===== src/rtl/timer_dev.sv =====
// Memory-mapped countdown timer: CTRL/PRESET/COUNT registers, a four-state
// counting FSM, and a maskable interrupt toward the CPU.
module timer_dev #(
  parameter int IM_BIT = 3,
  parameter int CTRL_W = 4
) (
  input  logic        clk,
  input  logic        reset,
  input  logic        Sel,
  input  logic [1:0]  Addr,
  input  logic        WE,
  input  logic [31:0] Din,
  output logic [31:0] Dout,
  output logic        IRQ
);

  typedef enum logic [1:0] {
    S_IDLE = 2'd0,
    S_LOAD = 2'd1,
    S_CNT  = 2'd2,
    S_INT  = 2'd3
  } state_t;

  localparam logic [1:0] ADDR_CTRL   = 2'd0;
  localparam logic [1:0] ADDR_PRESET = 2'd1;
  localparam logic [1:0] ADDR_COUNT  = 2'd2;

  logic [CTRL_W-1:0] ctrl_q, ctrl_d;
  logic [31:0]       preset_q, preset_d;
  logic [31:0]       count_q, count_d;
  logic              irq_flag_q, irq_flag_d;
  state_t            state_q, state_d;

  logic enable;
  logic auto_reload;
  logic store;

  assign enable      = ctrl_q[0];
  assign auto_reload = (ctrl_q[2:1] == 2'b01);
  assign store       = Sel & WE;

  always_comb begin
    ctrl_d     = ctrl_q;
    preset_d   = preset_q;
    count_d    = count_q;
    irq_flag_d = irq_flag_q;
    state_d    = state_q;

    case (state_q)
      S_IDLE: begin
        if (enable) state_d = S_LOAD;
      end
      S_LOAD: begin
        count_d = preset_q;
        state_d = S_CNT;
      end
      S_CNT: begin
        if (!enable) begin
          state_d = S_IDLE;
        end else if (count_q <= 32'd1) begin
          count_d    = 32'd0;
          irq_flag_d = 1'b1;
          state_d    = S_INT;
        end else begin
          count_d = count_q - 32'd1;
        end
      end
      S_INT: begin
        if (auto_reload) begin
          irq_flag_d = 1'b0;
          state_d    = S_LOAD;
        end else begin
          ctrl_d[0] = 1'b0;
          state_d   = S_IDLE;
        end
      end
      default: state_d = S_IDLE;
    endcase

    // CPU stores are applied last so they override any same-edge FSM update.
    if (store) begin
      if (Addr == ADDR_CTRL) begin
        ctrl_d     = Din[CTRL_W-1:0];
        irq_flag_d = 1'b0;
      end else if (Addr == ADDR_PRESET) begin
        preset_d   = Din;
        irq_flag_d = 1'b0;
      end
    end
  end

  always_ff @(posedge clk) begin
    if (reset) begin
      ctrl_q     <= '0;
      preset_q   <= '0;
      count_q    <= '0;
      irq_flag_q <= 1'b0;
      state_q    <= S_IDLE;
    end else begin
      ctrl_q     <= ctrl_d;
      preset_q   <= preset_d;
      count_q    <= count_d;
      irq_flag_q <= irq_flag_d;
      state_q    <= state_d;
    end
  end

  always_comb begin
    case (Addr)
      ADDR_CTRL:   Dout = {{(32-CTRL_W){1'b0}}, ctrl_q};
      ADDR_PRESET: Dout = preset_q;
      ADDR_COUNT:  Dout = count_q;
      default:     Dout = 32'd0;
    endcase
  end

  assign IRQ = ctrl_q[IM_BIT] & irq_flag_q;

endmodule


===== config.mk =====
export PLATFORM = ihp-sg13g2
export DESIGN_NAME = timer_dev
export DESIGN_NICKNAME = d
export VERILOG_FILES = /design/src/rtl/timer_dev.sv
export SDC_FILE = /design/constraint.sdc
export NUM_CORES = 1
export LEC_CHECK = 0
export BUFFER_PORTS_ARGS = -buffer_cell sg13g2_buf_2
export CAP_MARGIN = 20
export CORE_MARGIN = 25
export CORE_UTILIZATION = 58
export CTS_CLUSTER_DIAMETER = 40
export DETAILED_ROUTE_END_ITERATION = 12
export GPL_ROUTABILITY_DRIVEN = 0
export PLACE_DENSITY_LB_ADDON = 0.3
export SYNTH_ARGS = -nofsm -noshare
export SYNTH_HDL_FRONTEND = slang
export SYNTH_SLANG_ARGS = --single-unit

===== constraint.sdc =====
create_clock -name clk -period 1.8 [get_ports clk]
set_clock_uncertainty 0.15 [all_clocks]
set_input_delay 0 -clock clk [delete_from_list [all_inputs] [get_ports clk]]
set_output_delay 0 -clock clk [all_outputs]
set_load 0.01 [all_outputs]

==> impl_metrics.py, run 1 <==
metrics = {
    "yosys": {
        "ys_warn_count": 1,
        "yosysUniqueCellTypes": 31,
        "synth.area.top_cells": "dfrbpq_1 (44%), nand2_1 (8.4%), a21oi_1 (7.3%), a22oi_1 (6.3%), o21ai_1 (4.7%)",
        "netlist.area_leader.share_pct": 43.59,
        "synthCells": 559,
        "netlist_area_um2": 7982,
        "synth-seq-area-share_pct": 43.59,
        "synth_area_per_cell_um2": 14.28,
        "synth-seq-cells": 71,
        "synth_area_leader_cell": "dfrbpq_1",
    },
    "critical_path": {
        "start_kind": "register",
        "crit_path_end_kind": "register",
        "crit_fanout": 7,
        "path_cells": "nor4_2, nand4_1, buf_1, buf_1, nor4_1, xnor2_1, o21ai_1, and3_1",
        "required_ns": 1.87,
        "cpMostUsedCell": "buf_1",
        "path_buf_inv": 2,
        "slowest_delay_ns": 0.25,
        "crit_type": "register to register",
        "arrival_ns": 1.77,
        "cp_slowest_cell": "dfrbpq_1",
        "critPathTopFamily": "simple AND/OR/NAND/NOR gates",
    },
    "global_route": {
        "grt_usage_pct": 9.201,
        "gr-total-overflow": 0,
        "antenna_found_initial": 0,
        "grt_max_degree": 17,
        "grt_pass1_wl_mm": 30.21,
        "first_global_vias": 4577,
    },
    "clock_network": {
        "cts_tree": "built",
        "clk-insertion-delay-late_ns": 0.34,
        "clock_tree.root_cell": "buf_4",
        "h-tree-depth": 4,
        "clkSinkCount": 71,
        "cts_buffers": 17,
        "path_clk_slew_ns": 0.03,
        "clockBufferDepth": 2,
    },
    "min_path": {
        "worst_hold_path_type": "primary input to register",
    },
    "flow_run": {
        "drv_cap": 0,
    },
    "timing": {
        "setup_tns_ns": 0,
        "finalMaxSlewViolations": 0,
        "max_freq_mhz": 588.6,
        "finalCritPeriodShare_pct": 94.39,
        "drv_fanout": 1,
        "finalCriticalPeriod_ns": 1.699,
        "max_slew.worst_pin.slew_ns": 0.3982,
        "hold_viol": 0,
        "slew-limit-headroom_pct": 84.12,
        "setup_violations": 0,
        "setup_slack_ns": 0.1010,
        "rsz0062_at_grt": "false",
        "holdWs_ns": 0.007573,
    },
    "die": {
        "core_um2": 13230,
        "std_cell_rows": 30,
        "die-area_um2": 27990,
        "start_util_pct": 60.34,
        "dieHeight_um": 167.3,
        "die_w_um": 167.3,
        "tap_cells": 0,
        "ioPinCount": 71,
    },
    "pwr": {
        "vdd_drop_max_v": 0.005646,
        "leakage_nw": 242.8,
        "p_per_area_nw_per_um2": 340.8,
    },
    "route": {
        "antenna_left": 0,
        "first_iter_violations": 376,
        "drc_errors": 0,
        "drt-pass1-iter-count": 4,
        "routed_wl_mm": 18.92,
        "wl_metal3_mm": 7.652,
        "wire_per_inst_um": 23.86,
        "wl_metal4_mm": 1.223,
        "metal2_length_mm": 10.01,
        "num_vias": 4770,
        "vias_per_cell": 6.015,
    },
    "final_layout": {
        "layout.nets": 824,
        "finalInstanceArea_um2": 10530,
        "antenna_cells": 0,
        "drive_above_1_share_pct": 12.86,
        "area_growth_pct": 31.94,
    },
    "placement": {
        "place_ws_ns": 0.1261,
        "hpwl_mm": 13.75,
        "port_buffers": 70,
        "place_area_um2": 9126,
    },
    "outcome": {
        "violations": "fanout limit",
        "status": "finished, violations left",
    },
}
## what timing repair did
| action | CTS | global route |
|---|---|---|
| hold endpoints to repair | 49 | 0 |
| setup buffers | 0 | 1 |
| resized for setup | 0 | 2 |
| endpoints found under the setup margin | 0 | 2 |
| hold buffers | 58 | 0 |
## cells by family after synthesis
family,after synthesis,share of synthesized area (%)
AND/OR/NAND/NOR,207,22.65
other,1,0.09095
buffers and inverters,93,8.322
multiplexers,18,4.093
AO/OA/AOI/OAI,167,20.90
XOR/XNOR,2,0.3638
flip-flops,71,43.59
## routing by layer
layer	vias up	GRT usage, %	part of all wire [%]
Metal5	-	0	0.20
Metal1	2370	-	-
Metal2	2163	24.29	53
Metal4	8	0.1589	6.5
Metal3	229	13.59	40
## flip-flops by register name, summed over array words and instances, names as in the netlist
| name | flops |
|---|---|
| state_q | 2 |
| count_q | 32 |
| preset_q | 32 |
| ctrl_q | 4 |
| irq_flag_q | 1 |
## cell type report
cell class                      count  area (µm²)
Multi-Input combinational cell    394        3841
Timing Repair Buffer              187        2016
Sequential cell                    71        3478
Clock buffer                       17       391.9
Fill cell                         544        2696
Inverter                           44       239.5
Tie cell                           71       515.3
Clock inverter                      9       48.99
## worst paths after layout
check,startpoint,to,slack [ns],cells after the start
worst min register to register,preset_q[22]$_SDFFE_PP0P_,preset_q[22]$_SDFFE_PP0P_,0.16,2
worst max register to register,count_q[1]$_SDFFE_PP0P_,count_q[20]$_SDFFE_PP0P_,0.10,8
worst max-delay path,count_q[1]$_SDFFE_PP0P_,count_q[20]$_SDFFE_PP0P_,0.10,8
worst min-delay path,Addr[0],preset_q[20]$_SDFFE_PP0P_,0.008,5
## placed cells by master (no fill, tap or decap), drive strengths merged, types with 4 or more instances in the layout
cell type / n
buf: 146
nand2: 93
dfrbpq: 71
tiehi: 71
a21oi: 64
dlygate4sd3: 58
inv: 53
a22oi: 46
o21ai: 41
nor2: 28
nor3: 19
nand2b: 18
mux2: 18
nor2b: 12
nor4: 10
a21o: 9
a221oi: 7
and2: 6
nand3b: 5
nand4: 4
or2: 4
## Yosys cell counts
library cell	number
a21o_1	9
a21oi_1	64
a221oi_1	7
a22oi_1	46
and2_1	6
and3_1	3
buf_1	36
buf_2	8
buf_4	3
buf_8	2
dfrbpq_1	71
inv_1	44
mux2_1	18
nand2_1	92
nand2_2	1
nand2b_1	18
nand3_1	3
nand3b_1	5
nand4_1	4
nor2_1	27
nor2_2	1
nor2b_1	12
nor3_1	16
nor3_2	3
nor4_1	5
nor4_2	5
o21ai_1	41
or2_1	4
or4_1	2
tiehi	1
xnor2_1	2
## metrics by stage
stage          utilization (%)  total power (W)  instances
2_1_floorplan                -         0.002329        629
4_1_cts                  79.49         0.003583        792
5_1_grt                  79.62         0.003693        793
6_report                 79.62         0.003589        793
3_3_place_gp             69.00         0.002395        708
3_5_place_dp             69.00         0.002402        708
## worst reg2reg max path: stages (launching register included)
cell	delay [ns]
dfrbpq_1	0.25
nor4_2	0.21
nand4_1	0.14
buf_1	0.16
buf_1	0.12
nor4_1	0.19
xnor2_1	0.12
o21ai_1	0.11
and3_1	0.14
## where the power goes
group	total (W)	internal (W)	switching, W
logic	0.000273	0.000134	0.000139
clock network	0.00114	0.000685	0.000455
registers	0.00218	0.00216	0.0000151
(Power assumes the default switching activity.)
==> inputs of run 2 (changes only) <==
RECOVER_POWER = 25   (was default)
==> impl_metrics.py, run 2 (synthesized netlist as in run 1, its figures left out) <==
metrics = {
    "pwr": {
        "switching_share_pct": 16.92,
        "power_switching_w": 0.0006069,
        "comb_power_share_pct": 7.6,
        "vdd_drop_max_v": 0.005646,
        "seqPwrFrac_pct": 60.7,
        "clkPwrFrac_pct": 31.7,
        "p_per_area_nw_per_um2": 340.9,
        "leakage_nw": 242.4,
        "p_int_w": 0.002980,
    },
    "critical_path": {
        "crit_fanout": 7,
        "r2r_start": "count_q[1]$_SDFFE_PP0P_",
        "worstReg2RegEnd": "count_q[20]$_SDFFE_PP0P_",
        "arrival_ns": 1.78,
        "reg2regPathDepth": 8,
        "slowest_delay_ns": 0.25,
        "crit_type": "register to register",
        "cpMostUsedCell": "buf_1",
        "cp_slowest_cell": "dfrbpq_1",
        "critPathTopFamily": "simple AND/OR/NAND/NOR gates",
        "cp-startpoint": "count_q[1]$_SDFFE_PP0P_",
        "r2r_setup_slack_ns": 0.09,
        "endpoint": "count_q[20]$_SDFFE_PP0P_",
        "crit_path_end_kind": "register",
        "path_buf_inv": 2,
        "path_depth": 8,
        "required_ns": 1.87,
        "path_cells": "nor4_2, nand4_1, buf_1, buf_1, nor4_1, xnor2_1, o21ai_1, and3_1",
        "start_kind": "register",
    },
    "timing": {
        "hold_viol": 0,
        "drv_fanout": 1,
        "setup_tns_ns": 0,
        "finalMaxSlewViolations": 0,
        "max_freq_mhz": 584.7,
        "setup_slack_ns": 0.08985,
        "slew-limit-headroom_pct": 84.05,
        "finalCritPeriodShare_pct": 95.01,
        "holdWs_ns": 0.002221,
        "max_slew.worst_pin.slew_ns": 0.3998,
        "finalCriticalPeriod_ns": 1.710,
        "rsz0062_at_grt": "false",
        "setup_violations": 0,
    },
    "flow_run": {
        "drv_cap": 0,
    },
    "global_route": {
        "grt_pass1_wl_mm": 30.21,
        "grt_usage_pct": 9.201,
        "grt_max_degree": 17,
        "gr-total-overflow": 0,
        "antenna_found_initial": 0,
        "first_global_vias": 4577,
    },
    "route": {
        "num_vias": 4768,
        "top_layer": "Metal5",
        "first_iter_violations": 436,
        "metal2_length_mm": 10.04,
        "drc_errors": 0,
        "wl_metal4_mm": 1.181,
        "vias_per_cell": 6.013,
        "antenna_left": 0,
        "routed_wl_mm": 18.92,
        "drt-pass1-iter-count": 5,
        "wl_metal3_mm": 7.642,
        "wire_per_inst_um": 23.85,
    },
    "clock_network": {
        "clockBufferDepth": 2,
        "clock_tree.root_cell": "buf_4",
        "h-tree-depth": 4,
        "clkSinkCount": 71,
        "clk-insertion-delay-late_ns": 0.34,
        "path_clk_slew_ns": 0.03,
        "cts_tree": "built",
        "cts_buffers": 17,
    },
    "final_layout": {
        "layout.nets": 824,
        "layout.cells.most_common": "nand2_1",
        "final_cell_mix": "nand2_1 (92), dfrbpq_1 (71), tiehi (71)",
        "final_cells": 793,
        "register_area_um2": 3478,
        "fillers": 548,
        "top_regs": "count_q: 32 flops, preset_q: 32 flops, ctrl_q: 4 flops",
        "drive_above_1_share_pct": 12.23,
        "multi_input_area_um2": 3841,
        "antenna_cells": 0,
        "area_growth_pct": 31.83,
    },
    "die": {
        "start_util_pct": 60.34,
        "core_um2": 13230,
        "dieHeight_um": 167.3,
        "std_cell_rows": 30,
        "die-area_um2": 27990,
        "ioPinCount": 71,
        "tap_cells": 0,
        "die_w_um": 167.3,
    },
    "outcome": {
        "status": "finished, violations left",
        "violations": "fanout limit",
    },
    "placement": {
        "hpwl_mm": 13.75,
        "dpl.cell_count": 708,
        "port_buffers": 70,
        "place_ws_ns": 0.1261,
    },
    "min_path": {
        "whs_path_depth": 5,
        "worst_hold_path_type": "primary input to register",
    },
}
[run 2: changes by cell type in the layout (fill, tap and decap cells not counted)]
cell   delta
buf_1     +5
buf_2     -5
[run 2: cell type report]
cell class / instances / share of cell area, %
clock buffers: 17 / 3.725
clock inverters: 9 / 0.4656
inverters: 44 / 2.276
multi-input cells: 394 / 36.51
flip-flops and latches: 71 / 33.06
tie cells: 71 / 4.897
repair buffers: 187 / 19.07
[run 2: what timing repair did]
action,CTS,global route
gates resized for setup,0,2
setup endpoints to repair,0,2
endpoints found under the hold margin,49,0
hold buffers,58,0
setup buffers,0,1
[run 2: power by group through the flow]
| stage | combinational (W) | clock, W | sequential (W) |
|---|---|---|---|
| floorplan | 0.000138 | 0 | 0.00219 |
| global placement | 0.000197 | 0 | 0.00220 |
| detailed placement | 0.000203 | 0 | 0.00220 |
| CTS | 0.000263 | 0.00114 | 0.00218 |
| global route | 0.000299 | 0.00122 | 0.00218 |
| finish | 0.000273 | 0.00114 | 0.00218 |
[run 2: routing by layer]
metal	track usage [%]	vias up
Metal1	-	2368
Metal2	24.29	2158
Metal3	13.59	230
Metal4	0.1589	12
Metal5	0	-
[run 2: tightest hold or removal path, cell delays in order]
cell and delay (ns):
buf_2 0.09, and2_2 0.14, buf_1 0.11, nand2_1 0.05
a21oi_1 0.05
[run 2: per-stage QoR]
step	instance area, µm²	total power (W)	utilization (%)
detailed placement	9126	0.002402	69.00
floorplan	8490	0.002329	-
global route	10520	0.003693	79.55
CTS	10510	0.003583	79.49
global placement	9126	0.002395	69.00
finish	10520	0.003587	79.55
[run 2: how the worst min path moves through the flow]
stage | start | end | slack [ns]
after detailed placement | Din[30] | preset_q[30]$_SDFFE_PP0P_ | 0.02
after global placement | Din[31] | preset_q[31]$_SDFFE_PP0P_ | 0.02
after global routing | Addr[0] | preset_q[20]$_SDFFE_PP0P_ | 0.03
final | Addr[0] | preset_q[20]$_SDFFE_PP0P_ | 0.002
after floorplan | Din[1] | ctrl_q[1]$_SDFFE_PP0P_ | -0.04
after CTS | Addr[0] | preset_q[20]$_SDFFE_PP0P_ | 0.03
==> inputs of run 3 (changes only) <==
ABC_AREA = 1   (was default)
==> impl_metrics.py, run 3 <==
metrics = {
    "outcome": {
        "status": "finished, violations left",
        "violations": "fanout limit",
    },
    "route": {
        "drt-pass1-iter-count": 4,
        "num_vias": 4632,
        "vias_per_cell": 5.747,
        "drc_errors": 0,
        "first_iter_violations": 370,
        "routed_wl_mm": 18.21,
        "wire_per_inst_um": 22.59,
        "antenna_left": 0,
    },
    "pwr": {
        "switching_share_pct": 20.98,
        "p_int_w": 0.003148,
        "comb_power_share_pct": 14.9,
        "power_switching_w": 0.0008356,
        "clkPwrFrac_pct": 28.5,
        "p_per_area_nw_per_um2": 396.2,
        "leakage_nw": 226.8,
        "vdd_drop_max_v": 0.004825,
        "seqPwrFrac_pct": 56.7,
    },
    "critical_path": {
        "crit_fanout": 5,
        "cp_slowest_cell": "dlygate4sd3_1",
        "path_cells": "dlygate4sd3_1, buf_2, nand3_1, inv_1, nand2_1, dlygate4sd3_1, a21oi_1, dlygate4sd3_1",
        "required_ns": 1.86,
        "reg2regPathDepth": 11,
        "r2r_start": "count_q[9]$_SDFFE_PP0P_",
        "slowest_delay_ns": 0.52,
        "endpoint": "ctrl_q[3]$_SDFFE_PP0P_",
        "crit_path_end_kind": "register",
        "cp-startpoint": "Sel",
        "arrival_ns": 1.77,
        "worstReg2RegEnd": "count_q[9]$_SDFFE_PP0P_",
        "r2r_setup_slack_ns": 0.12,
        "start_kind": "primary input",
        "crit_type": "primary input to register",
        "cpMostUsedCell": "dlygate4sd3_1",
    },
    "global_route": {
        "first_global_vias": 4596,
        "antenna_found_initial": 0,
        "grt_pass1_wl_mm": 29.07,
        "gr-total-overflow": 0,
        "grt_usage_pct": 9.320,
        "grt_max_degree": 17,
    },
    "timing": {
        "finalMaxSlewViolations": 0,
        "max_slew.worst_pin.slew_ns": 0.3223,
        "finalCriticalPeriod_ns": 1.708,
        "hold_viol": 0,
        "setup_violations": 0,
        "rsz0062_at_grt": "false",
        "setup_tns_ns": 0,
        "finalCritPeriodShare_pct": 94.89,
        "drv_fanout": 1,
        "max_freq_mhz": 585.4,
        "slew-limit-headroom_pct": 87.15,
    },
    "yosys": {
        "ys_warn_count": 1,
        "netlist_area_um2": 7642,
        "synth_simple_gate_area_share_pct": 17.52,
        "netlist.area_leader.share_pct": 45.51,
        "synthCells": 575,
        "ys_top_cells_by_count": "o21ai_1 (133), nand2_1 (89), a21oi_1 (86)",
        "synth-seq-area-share_pct": 45.51,
        "synth_comb_area_leader": "compound AO/OA/AOI/OAI gates",
        "synth_area_per_cell_um2": 13.29,
        "yosys.cell_count.top_type": "o21ai_1",
        "yosysUniqueCellTypes": 24,
        "synthFlopType": "dfrbpq_1",
        "synth_compound_area_share_pct": 26.19,
        "synth_xor_area_share_pct": 1.140,
        "synthMuxAreaShare_pct": 0,
        "synth_area_leader_cell": "dfrbpq_1",
        "synth-seq-cells": 71,
        "synth.area.top_cells": "dfrbpq_1 (46%), o21ai_1 (16%), a21oi_1 (10%), nand2_1 (8.5%), inv_1 (5.2%)",
    },
    "die": {
        "die_w_um": 164.8,
        "start_util_pct": 61.03,
        "core_um2": 12520,
        "dieHeight_um": 164.8,
        "die-area_um2": 27160,
        "ioPinCount": 71,
        "tap_cells": 0,
        "std_cell_rows": 29,
    },
    "clock_network": {
        "post_cts_resized": 0,
        "h-tree-depth": 4,
        "cts_buffers": 17,
        "path_clk_slew_ns": 0.03,
        "clkSinkCount": 71,
        "cts_tree": "built",
        "clk-insertion-delay-late_ns": 0.34,
        "clock_tree.root_cell": "buf_4",
        "clockBufferDepth": 2,
    },
    "min_path": {
        "worst_hold_path_type": "primary input to register",
    },
    "final_layout": {
        "area_growth_pct": 31.58,
        "final_core_util_pct": 80.30,
        "layout.nets": 837,
        "final_cell_mix": "o21ai_1 (133), nand2_1 (89), a21oi_1 (86)",
        "finalInstanceArea_um2": 10060,
        "antenna_cells": 0,
        "multi_input_area_um2": 3427,
        "final_cells": 806,
        "drive_above_1_share_pct": 12.16,
        "register_area_um2": 3478,
        "layout.cells.most_common": "o21ai_1",
        "top_regs": "count_q: 32 flops, preset_q: 32 flops, ctrl_q: 4 flops",
        "fillers": 512,
    },
    "placement": {
        "dpl.cell_count": 736,
        "hpwl_mm": 12.98,
        "place_area_um2": 8912,
        "port_buffers": 70,
    },
    "flow_run": {
        "drv_cap": 0,
    },
}
## run 3: cell types whose count changed after synthesis, moves of 14 or more
| cell | previous run | this run |
|---|---|---|
| mux2_1 | 18 | 0 |
| nand3_1 | 3 | 19 |
| inv_1 | 44 | 73 |
| a21oi_1 | 64 | 86 |
| o21ai_1 | 41 | 133 |
| a22oi_1 | 46 | 0 |
| nand2b_1 | 18 | 4 |
## run 3: cells by family after synthesis
family	count (synthesis)
compound gates	220
xor+xnor	6
flops	71
other cells	1
simple gates	167
buf+inv	110
## run 3: area by class of cell
class	instances	area share, %
multi-input cells	393	34.09
tie cells	71	5.125
inverters	74	4.024
repair buffers	171	17.79
clock inverters	9	0.4872
flip-flops and latches	71	34.59
clock buffers	17	3.898
## run 3: per-stage QoR
| step | hold WS, ns | total power, W | setup WS [ns] |
|---|---|---|---|
| global route | 0.07219 | 0.004130 | 0.003506 |
| CTS | 0.07325 | 0.003963 | 0.1337 |
| finish | 0.08576 | 0.003984 | 0.09190 |
| detailed placement | -0.02643 | 0.002786 | 0.1453 |
| floorplan | -0.09415 | 0.002658 | 0.3132 |
| global placement | -0.02691 | 0.002766 | 0.2644 |
## run 3: how the worst min path moves through the flow
stage	from	to	slack (ns)	depth (start not counted)
after floorplan	reset	state_q[1]$_SDFFE_PP0P_	-0.09	1
after global placement	reset	state_q[1]$_SDFFE_PP0P_	-0.03	2
after detailed placement	reset	state_q[1]$_SDFFE_PP0P_	-0.03	2
after CTS	Din[20]	preset_q[20]$_SDFFE_PP0P_	0.07	4
after global routing	Din[1]	preset_q[1]$_SDFFE_PP0P_	0.07	4
final	Din[27]	preset_q[27]$_SDFFE_PP0P_	0.09	4
## run 3: metal layers
layer	global-route usage, %	up-vias	wire length [µm]
Metal1	-	2345	-
Metal2	25.37	2085	9910
Metal3	13.10	202	7147
Metal4	0.2694	0	1153
Metal5	0	-	0
## run 3: critical path: cells and delay by family
family                 cells  cell delay [ns]
AOI/OAI and AO/OA          1             0.11
and+or+nand+nor            2             0.27
buffers and inverters      5             1.39
## run 3: power groups by stage
stage	Combinational [W]	Clock (W)	Sequential, W
global placement	0.000492	0	0.00227
CTS	0.000570	0.00114	0.00226
floorplan	0.000395	0	0.00226
finish	0.000592	0.00113	0.00226
detailed placement	0.000509	0	0.00228
global route	0.000654	0.00121	0.00226
## run 3: repair_timing
action | in CTS | in global routing
hold buffers | 43 | 0
setup buffers | 0 | 1
setup endpoints to repair | 0 | 1
hold endpoints to repair | 53 | 0
